<file path="config.mk">
export PLATFORM = asap7
export DESIGN_NAME = tap_lane_engine
export DESIGN_NICKNAME = d
export VERILOG_FILES = /design/src/rtl/tap_lane_engine.sv
export SDC_FILE = /design/constraint.sdc
export NUM_CORES = 1
export LEC_CHECK = 0
export BUFFER_PORTS_ARGS = -buffer_cell BUFx2_ASAP7_75t_R
export CAP_MARGIN = 40
export CORE_UTILIZATION = 62
export CORNER = TC
export DETAILED_ROUTE_END_ITERATION = 8
export PLACE_DENSITY = 0.86
export SETUP_SLACK_MARGIN = 10.0
export SYNTH_ARGS = -nofsm -noshare
export SYNTH_HDL_FRONTEND = slang
export SYNTH_SLANG_ARGS = --single-unit
</file>
<file path="constraint.sdc">
# times in ps, capacitances in fF
create_clock -name clock -period 630 [get_ports clock]
set_clock_uncertainty 20 [all_clocks]
set_input_delay 63 -clock clock [delete_from_list [all_inputs] [get_ports clock]]
set_output_delay 63 -clock clock [all_outputs]
set_load 1 [all_outputs]
</file>
<file path="src/rtl/tap_lane_engine.sv">
`default_nettype none
// +--------------------------------------------------------------------------+
// | tap_lane_engine: multi-lane falling-block tap game with BCD scoring.      |
// | Rev 1.0                                                                  |
// +--------------------------------------------------------------------------+
module tap_lane_engine #(
    parameter int          LANES        = 4,
    parameter int          DIGITS       = 4,
    parameter int          BLOCK_SIZE   = 15,
    parameter int          LANE_X0      = 15,
    parameter int          HIT_Y        = 104,
    parameter int          WINDOW       = 8,
    parameter int          MAX_MISSES   = 3,
    parameter logic [2:0]  BLOCK_COLOUR = 3'b111,
    parameter logic [7:0]  LFSR_SEED    = 8'hA5
) (
    input  logic                  clock,
    input  logic                  resetn,
    input  logic                  tick,
    input  logic [LANES-1:0]      tap,
    output logic                  draw_valid,
    input  logic                  draw_ready,
    output logic [7:0]            draw_x,
    output logic [6:0]            draw_y,
    output logic [2:0]            draw_colour,
    output logic [4*DIGITS-1:0]   score_bcd,
    output logic [7:0]            misses,
    output logic                  game_over
);

    localparam logic [6:0] c_HIT_Y   = 7'(HIT_Y);
    localparam logic [6:0] c_WIN_TOP = 7'(HIT_Y - WINDOW);
    localparam logic [7:0] c_MAX     = 8'(MAX_MISSES);
    localparam logic [3:0] c_LANES   = 4'(LANES);
    localparam logic [7:0] c_X0      = 8'(LANE_X0);
    localparam logic [7:0] c_PITCH   = 8'(BLOCK_SIZE);

    typedef enum logic [2:0] {
        S_SPAWN = 3'd0,
        S_DRAW  = 3'd1,
        S_WAIT  = 3'd2,
        S_ERASE = 3'd3,
        S_MOVE  = 3'd4,
        S_JUDGE = 3'd5,
        S_CLEAR = 3'd6,
        S_OVER  = 3'd7
    } state_t;

    state_t                r_state;
    state_t                w_state_next;
    logic [7:0]            r_lfsr;
    logic [2:0]            r_lane;
    logic [6:0]            r_y;
    logic                  r_hit;
    logic                  r_foul;
    logic [LANES-1:0]      r_tap_q;
    logic                  r_tick_pend;
    logic                  r_valid;
    logic [7:0]            r_x;
    logic [6:0]            r_dy;
    logic [2:0]            r_col;
    logic [4*DIGITS-1:0]   r_score;
    logic [7:0]            r_misses;

    logic                  w_xfer;
    logic                  w_step;
    logic [7:0]            w_lfsr_next;
    logic [2:0]            w_spawn_lane;
    logic [7:0]            w_spawn_x;
    logic [LANES-1:0]      w_edge;
    logic [LANES-1:0]      w_lane_mask;
    logic                  w_on;
    logic                  w_off;
    logic                  w_judging;
    logic                  w_in_window;
    logic                  w_hit_n;
    logic                  w_foul_n;
    logic                  w_all9;
    logic                  w_carry;
    logic [4*DIGITS-1:0]   w_score_inc;
    logic [4*DIGITS-1:0]   w_score_next;

    assign w_xfer       = r_valid & draw_ready;
    assign w_step       = r_tick_pend | tick;
    assign w_lfsr_next  = {r_lfsr[6:0], r_lfsr[7] ^ r_lfsr[5] ^ r_lfsr[4] ^ r_lfsr[3]};
    assign w_spawn_lane = ({1'b0, r_lfsr[2:0]} < c_LANES) ? r_lfsr[2:0]
                                                           : r_lfsr[2:0] - c_LANES[2:0];
    assign w_spawn_x    = c_X0 + ({5'd0, w_spawn_lane} * c_PITCH);

    // A tap edge in the JUDGE cycle itself still counts, hence the _n forms.
    assign w_edge      = tap & ~r_tap_q;
    assign w_lane_mask = {{(LANES-1){1'b0}}, 1'b1} << r_lane;
    assign w_on        = |(w_edge & w_lane_mask);
    assign w_off       = |(w_edge & ~w_lane_mask);
    assign w_judging   = (r_state == S_DRAW) || (r_state == S_WAIT) || (r_state == S_ERASE)
                      || (r_state == S_MOVE) || (r_state == S_JUDGE);
    assign w_in_window = (r_y >= c_WIN_TOP);
    assign w_hit_n     = r_hit  | (w_judging & w_on & w_in_window);
    assign w_foul_n    = r_foul | (w_judging & (w_off | (w_on & ~w_in_window)));

    always_comb begin
        w_all9      = 1'b1;
        w_carry     = 1'b1;
        w_score_inc = r_score;
        for (int d = 0; d < DIGITS; d++) begin
            if (r_score[4*d +: 4] != 4'd9) begin
                w_all9 = 1'b0;
            end
            if (w_carry) begin
                if (r_score[4*d +: 4] == 4'd9) begin
                    w_score_inc[4*d +: 4] = 4'd0;
                end else begin
                    w_score_inc[4*d +: 4] = r_score[4*d +: 4] + 4'd1;
                    w_carry               = 1'b0;
                end
            end
        end
        w_score_next = w_all9 ? r_score : w_score_inc;
    end

    always_ff @(posedge clock) begin
        if (!resetn) begin
            r_state <= S_SPAWN;
        end else begin
            r_state <= w_state_next;
        end
    end

    always_comb begin
        w_state_next = r_state;
        case (r_state)
            S_SPAWN: w_state_next = S_DRAW;
            S_DRAW:  if (w_xfer) w_state_next = S_WAIT;
            S_WAIT:  if (w_step) w_state_next = (r_y == c_HIT_Y) ? S_JUDGE : S_ERASE;
            S_ERASE: if (w_xfer) w_state_next = S_MOVE;
            S_MOVE:  w_state_next = S_DRAW;
            S_JUDGE: w_state_next = S_CLEAR;
            S_CLEAR: if (w_xfer) w_state_next = (r_misses == c_MAX) ? S_OVER : S_SPAWN;
            S_OVER:  w_state_next = S_OVER;
            default: w_state_next = S_SPAWN;
        endcase
    end

    always_ff @(posedge clock) begin
        if (!resetn) begin
            r_lfsr      <= LFSR_SEED;
            r_lane      <= 3'd0;
            r_y         <= 7'd0;
            r_hit       <= 1'b0;
            r_foul      <= 1'b0;
            r_tap_q     <= '0;
            r_tick_pend <= 1'b0;
            r_valid     <= 1'b0;
            r_x         <= 8'd0;
            r_dy        <= 7'd0;
            r_col       <= 3'b000;
            r_score     <= '0;
            r_misses    <= 8'd0;
        end else begin
            r_tap_q <= tap;
            r_hit   <= w_hit_n;
            r_foul  <= w_foul_n;
            if (tick && (r_state != S_WAIT) && (r_state != S_OVER)) begin
                r_tick_pend <= 1'b1;
            end
            case (r_state)
                S_SPAWN: begin
                    r_lane  <= w_spawn_lane;
                    r_lfsr  <= w_lfsr_next;
                    r_y     <= 7'd0;
                    r_hit   <= 1'b0;
                    r_foul  <= 1'b0;
                    r_valid <= 1'b1;
                    r_x     <= w_spawn_x;
                    r_dy    <= 7'd0;
                    r_col   <= BLOCK_COLOUR;
                end
                S_DRAW: begin
                    if (w_xfer) r_valid <= 1'b0;
                end
                S_WAIT: begin
                    if (w_step) begin
                        r_tick_pend <= 1'b0;
                        if (r_y != c_HIT_Y) begin
                            r_valid <= 1'b1;
                            r_dy    <= r_y;
                            r_col   <= 3'b000;
                        end
                    end
                end
                S_ERASE: begin
                    if (w_xfer) begin
                        r_valid <= 1'b0;
                        r_y     <= r_y + 7'd1;
                    end
                end
                S_MOVE: begin
                    r_valid <= 1'b1;
                    r_dy    <= r_y;
                    r_col   <= BLOCK_COLOUR;
                end
                S_JUDGE: begin
                    if (w_hit_n && !w_foul_n) begin
                        r_score <= w_score_next;
                    end else begin
                        r_misses <= r_misses + 8'd1;
                    end
                    r_valid <= 1'b1;
                    r_dy    <= c_HIT_Y;
                    r_col   <= 3'b000;
                end
                S_CLEAR: begin
                    if (w_xfer) r_valid <= 1'b0;
                end
                default: begin
                end
            endcase
        end
    end

    assign draw_valid  = r_valid;
    assign draw_x      = r_x;
    assign draw_y      = r_dy;
    assign draw_colour = r_col;
    assign score_bcd   = r_score;
    assign misses      = r_misses;
    assign game_over   = (r_state == S_OVER);

endmodule
`default_nettype wire

</file>
# Yosys cells after proc, flatten, opt, wreduce, memory -nomap -nowiden
# Cells that the tools add are included.
dict set report op_classes {
  n_addsub 8
  n_mul 1
  magnitude_cmp 2
  eq_ne 26
  shifts 1
  n_mux 36
  bitwise 21
  n_reduce_logical 29
}
# cell n
set op_table {}
lappend op_table {{one-hot mux 7 bit (4 select lines)} 1}
lappend op_table {{2-to-1 mux 3 bit} 9}
lappend op_table {{2-to-1 mux 7 bit} 3}
lappend op_table {{one-hot mux 3 bit (7 select lines)} 1}
lappend op_table {{AND reduction 4 bit} 5}
lappend op_table {{adder 4 x 1 -> 4 bit, second input constant} 4}
lappend op_table {{== test 4 bit, second input constant} 4}
lappend op_table {{2-to-1 mux 4 bit} 4}
lappend op_table {{!= test 4 bit, second input constant} 4}
lappend op_table {{2-to-1 mux 1 bit} 15}
lappend op_table {{one-hot mux 7 bit (2 select lines)} 1}
lappend op_table {{AND 4 bit} 3}
lappend op_table {{== test 3 bit, second input constant} 4}
lappend op_table {{one-hot mux 3 bit (3 select lines)} 1}
lappend op_table {{AND reduction 3 bit} 3}
lappend op_table {{adder 4 x 7 -> 8 bit, first input constant} 1}
lappend op_table {{adder 8 x 1 -> 8 bit, second input constant} 1}
lappend op_table {{== test 8 x 2 -> 1 bit, second input constant} 1}
lappend op_table {{!= test 2 bit, second input constant} 4}
lappend op_table {{NOT 4 bit} 2}
lappend op_table {{OR reduction 4 bit} 2}
lappend op_table {{adder 7 x 1 -> 7 bit, second input constant} 1}
lappend op_table {{== test 7 bit, second input constant} 1}
lappend op_table {{greater-or-equal comparator 7 bit, second input constant} 1}
lappend op_table {{other kinds (25)} 48}
dict set report totals {
  regBits 71
  input_bits 8
  output_inout_bits 44
  wordCells 141
}

# Longest topological paths before layout
dict set report logic_depth {
  depth_word 12
  mapped_depth 10
  ltp_nobuf 7
}

# Worst setup path before layout
# OpenSTA, ideal clock, no wires.
dict set report synth_timing {
  kind {register -> register}
  from {register draw_x[5] (netlist name)}
  to {register r_score[12] (netlist: score_bcd[12])}
  setup_ps 20.2
  arrival_ps 302.4
  required_time_ps 589.8
  path_slack_ps 287.4
  path_stages_with_launch 9
  path_buffers 1
  period_less_slack_ps 342.6
  path_cell_list {DFFHQNx1 -> AND4x1 -> AO31x2 -> OA31x2 -> OR2x2 -> AND4x2 -> BUFx6f -> AO21x1 -> AND3x2}
}
# item line_no
set synth_rtl {}
lappend synth_rtl {{end signal: assignment} 204} ;# r_score <= w_score_next;
lappend synth_rtl {{end: declaration} 62} ;# logic [4*DIGITS-1:0] r_score;

# Worst setup path in the final report
dict set report layout_timing {
  from {register r_state[2]}
  to {register r_score[0] (netlist: score_bcd[0])}
}
dict set report layout_between {
  elab_chain_cells 10
  word_cells_on_any_way 17
  classes_between {eq/ne: 5; bitwise: 5; reduce/logical: 7}
}
# item line_no
set layout_lines {}
lappend layout_lines {{start: declaration} 49} ;# state_t r_state;
lappend layout_lines {{start signal: assignment} 125} ;# r_state <= w_state_next;
lappend layout_lines {{== test 3 x 1 -> 1 bit / == test 3 x 2 -> 1 bit (equally long branches)} 95} ;# assign w_judging = (r_state == S_DRAW) || (r_state == S_WAIT) || (r_state == S_ERASE)
lappend layout_lines {{logical OR 1 bit (2 in a row)} 95}
lappend layout_lines {{logical OR 1 bit (2 in a row)} 96} ;# || (r_state == S_MOVE) || (r_state == S_JUDGE);
lappend layout_lines {{AND 1 bit (on tied branches)} {98, 99}}
lappend layout_lines {{AND 1 bit / bitwise OR 1 bit (equally long branches)} {98, 99}}
lappend layout_lines {{bitwise OR 1 bit / zero test 1 bit (equally long branches)} {98, 203}}
lappend layout_lines {{logical AND 1 bit} 203} ;# if (w_hit_n && !w_foul_n) begin
lappend layout_lines {{AND reduction 3 bit (no source line) (*)} -}
# Mark *: on every way between the ends. The rest lies on a longest branch, timed or not.
# A chain may end at the register's enable or synchronous reset.

==> run metrics <==
critical-path maximum fanout=17; worst r2r src=r_state[2]; Util after Layout=71.3%; Overflow after GRT=0; Die ar.=between 100 and 150 sq um; XOR/XNOR Fraction of Synth Area=slightly below 2%; min cycle time layout=between 400 and 500 ps; Worst EP arrival=roughly 470 ps; largest net degree at the start of global routing=60; Max Buffers Root-to-Sink=2; Req. time, crit path=657 ps; CTS Buf Count=9; Slowest cell on crit path=DFFHQNx1; first-iteration detailed-routing DRC count=roughly 110; delay-heaviest family, CP=simple AND/OR/NAND/NOR gates; routed length on M3=442 um; CTS root buf=BUFx2; final hold slack=approximately 15 ps; Pleak=between 40 and 50 nW; complex-gate fraction of the synthesized area=between 20% and 30%; critical path, cell by cell=AND3x1 > AO221x1 > AND4x2 > XNOR2x2 > AND2x2; area share of and/or/nand/nor cells after synthesis=between 30% and 40%; Worst setup SP type=register; CTS tree=built; Synth Cell Area=49.5 sq um; final antenna-violating net count=0; Tot GR Track Use=slightly above 9%; Post-synth ARST share=0%; RSZ-0062 raised after global routing=false; crit end category=register; Area Overhead vs Synth=10.3%; Worst Tran Pin Value=around 200 ps; dpl cells=between 400 and 500; global-route wire length before repair=approximately 1500 um; min-delay src=tap[1]; type of the worst setup path=reg -> reg; DRC violations left=0; combinational share of power=a little over 40%; Post-Syn Instances=405; Psw=roughly 0.15 mW; sequential area share after synthesis=a little over a third; leading area contributor after synthesis=DFFHQNx1; core region area=about 77 sq um; ranking of synthesized cells by area=DFFHQNx1, OA211x2, AND3x1, NAND2x1, INVx1; post-synthesis cell type count=37; Post-CTS Setup Bufs=0; Die Wd=between 10 and 15 um; Mapped Avg Cell Area=approximately 0.12 sq um; Critical path origin=r_state[2]; # port buffers=49; Placement Setup Slack=roughly 190 ps; TritonCTS Sinks=62; total power divided by cell area=around 7500 nW/um^2; DR vias=3596; CTS H-tree depth=3; fin. max-slew vios=0; Peak Freq=approximately 2200 MHz; Max-Cap Viols=0; routability cong.=around 0.56; synth cell count leaders=DFFHQNx1, INVx1, AND3x1, NAND2x1, OA211x2; row count=32; final std cells w/o fill=between 500 and 600; drt via density=around 7; status=finished, final reports clean; Fin. Hold Viols=0; worst path buffer plus inverter count=0; relative slew slack=37.8%; Worst-path clk slew=~30 ps; Int Power=~0.26 mW; adder-cell share of the synthesized area=0%; routed len/inst=about 1.7 um; share of the synthesized area in the top cell type=a little over a third; detailed-routing wirelength on M2=roughly 340 um; Clk Latency, worst-skew pair=61 ps; Routed WL=875 um; largest family of logic cells by synthesized area=simple AND/OR/NAND/NOR gates; count leader, synth=DFFHQNx1; final worst slack=184 ps; Diodes inserted=0; worst min path class=in -> reg; setup violators final=0; clock share of power=between 10% and 20%; post-CTS sizing=0; IO Count=52; FF-to-FF setup slack=184 ps; Switching Share=roughly 37%; vias in the first global route=between 3000 and 4000; Nets=around 450; CP peak stage delay=between 100 and 150 ps; IR drop worst, VDD=between 0.002 and 0.003 V; share of layout cells above drive strength 1=36.3%; Seq cells post-synth=62; Die Ht=about 11 um; Final period util=about 71%; drt first pass iters=4; Starting Density=between 60% and 70%; Synthesis Warnings=1; ys flop type=DFFHQNx1; post-route setup TNS=0 ps; M4 WL=around 64 um; DP HPWL=between 600 and 700 um; Seq pwr share=approximately two fifths
what timing repair did:
action                     CTS  global route
hold buffers                 3             1
hold endpoints to repair     3             1
setup endpoints to repair    0             0
metal layers:
layer / global-route usage, % / vias up / share of wire (%)
M5: 3.28 / 2 / 3.5
M3: 18.5 / 182 / 51
M4: 2.73 / 41 / 7.3
M2: 19.9 / 1905 / 38
M7: 0 / - / 0
M6: 0 / 0 / 0
M1: - / 1466 / -
sequential cells by signal, indices dropped and copies added (netlist names):
| name | count |
|---|---|
| draw_y | 7 |
| misses | 8 |
| r_state | 3 |
| draw_x | 5 |
| r_hit | 1 |
| r_y | 7 |
| r_foul | 1 |
| r_tap_q | 4 |
| score_bcd | 16 |
| draw_valid | 1 |
| draw_colour | 1 |
| r_tick_pend | 1 |
| r_lfsr | 7 |
through the flow:
| stage | power [mW] | instance area, sq um |
|---|---|---|
| 2_1_floorplan | 0.336 | 49.5 |
| 3_3_place_gp | 0.341 | 53.0 |
| 3_5_place_dp | 0.343 | 53.0 |
| 4_1_cts | 0.412 | 54.5 |
| 5_1_grt | 0.425 | 54.6 |
| 6_report | 0.411 | 54.6 |
worst min-delay path: cells and delay by family:
family	cells	cell delay [ps]
buffers and inverters	2	32
AND/OR/NAND/NOR	1	19
final cells by class:
cell class / count / area, sq um
Multi-Input combinational cell: 261 / 26.8
Fill cell: 423 / 21.9
Sequential cell: 62 / 18.1
Timing Repair Buffer: 53 / 3.86
Inverter: 57 / 2.55
Tap cell: 64 / 1.87
Clock buffer: 14 / 1.33
Tie cell: 2 / 0.0875
power groups by stage:
stage / Clock, mW / Sequential [mW] / Combinational (mW)
finish: 0.0721 / 0.172 / 0.166
global route: 0.0764 / 0.174 / 0.174
CTS: 0.0726 / 0.172 / 0.166
detailed placement: 0 / 0.178 / 0.165
global placement: 0 / 0.177 / 0.164
floorplan: 0 / 0.168 / 0.168
final timing paths:
check / to / depth (start not counted)
setup / recovery: score_bcd[0] / 5
hold / removal: r_tap_q[1] / 3
setup reg to reg: score_bcd[0] / 5
hold reg to reg: misses[5] / 1
cell usage in the layout (no fill, tap or decap), types with 2 or more instances in the layout:
master    Yosys  final
AND2x2       24     24
AND3x1       32     32
AND3x2        2      2
AND4x1       12     12
AND4x2        3      3
AO21x1       22     22
AO31x2        2      2
AO32x1        3      3
AOI21x1       4      4
BUFx10        0      2
BUFx2        18     64
DFFHQNx1     62     62
INVx1        53     53
INVx2         4      4
NAND2x1      31     31
NAND3x1       2      2
NOR2x1       16     16
NOR3x1        6      6
OA211x2      25     25
OA21x2       21     21
OA31x2        2      2
OAI21x1       9      9
OR2x2         6      6
OR3x1        12     12
OR4x1        13     13
TIELOx1       1      2
XNOR2x2       6      6
logic make-up (layout without fill, tap and decap cells):
logic type,after synthesis,count (layout)
AO/OA/AOI/OAI,94,94
buffers and inverters,81,124
XOR/XNOR,6,6
AND/OR/NAND/NOR,161,161
flip-flops,62,62
other,1,2
Power figures use the tool's default switching activity.
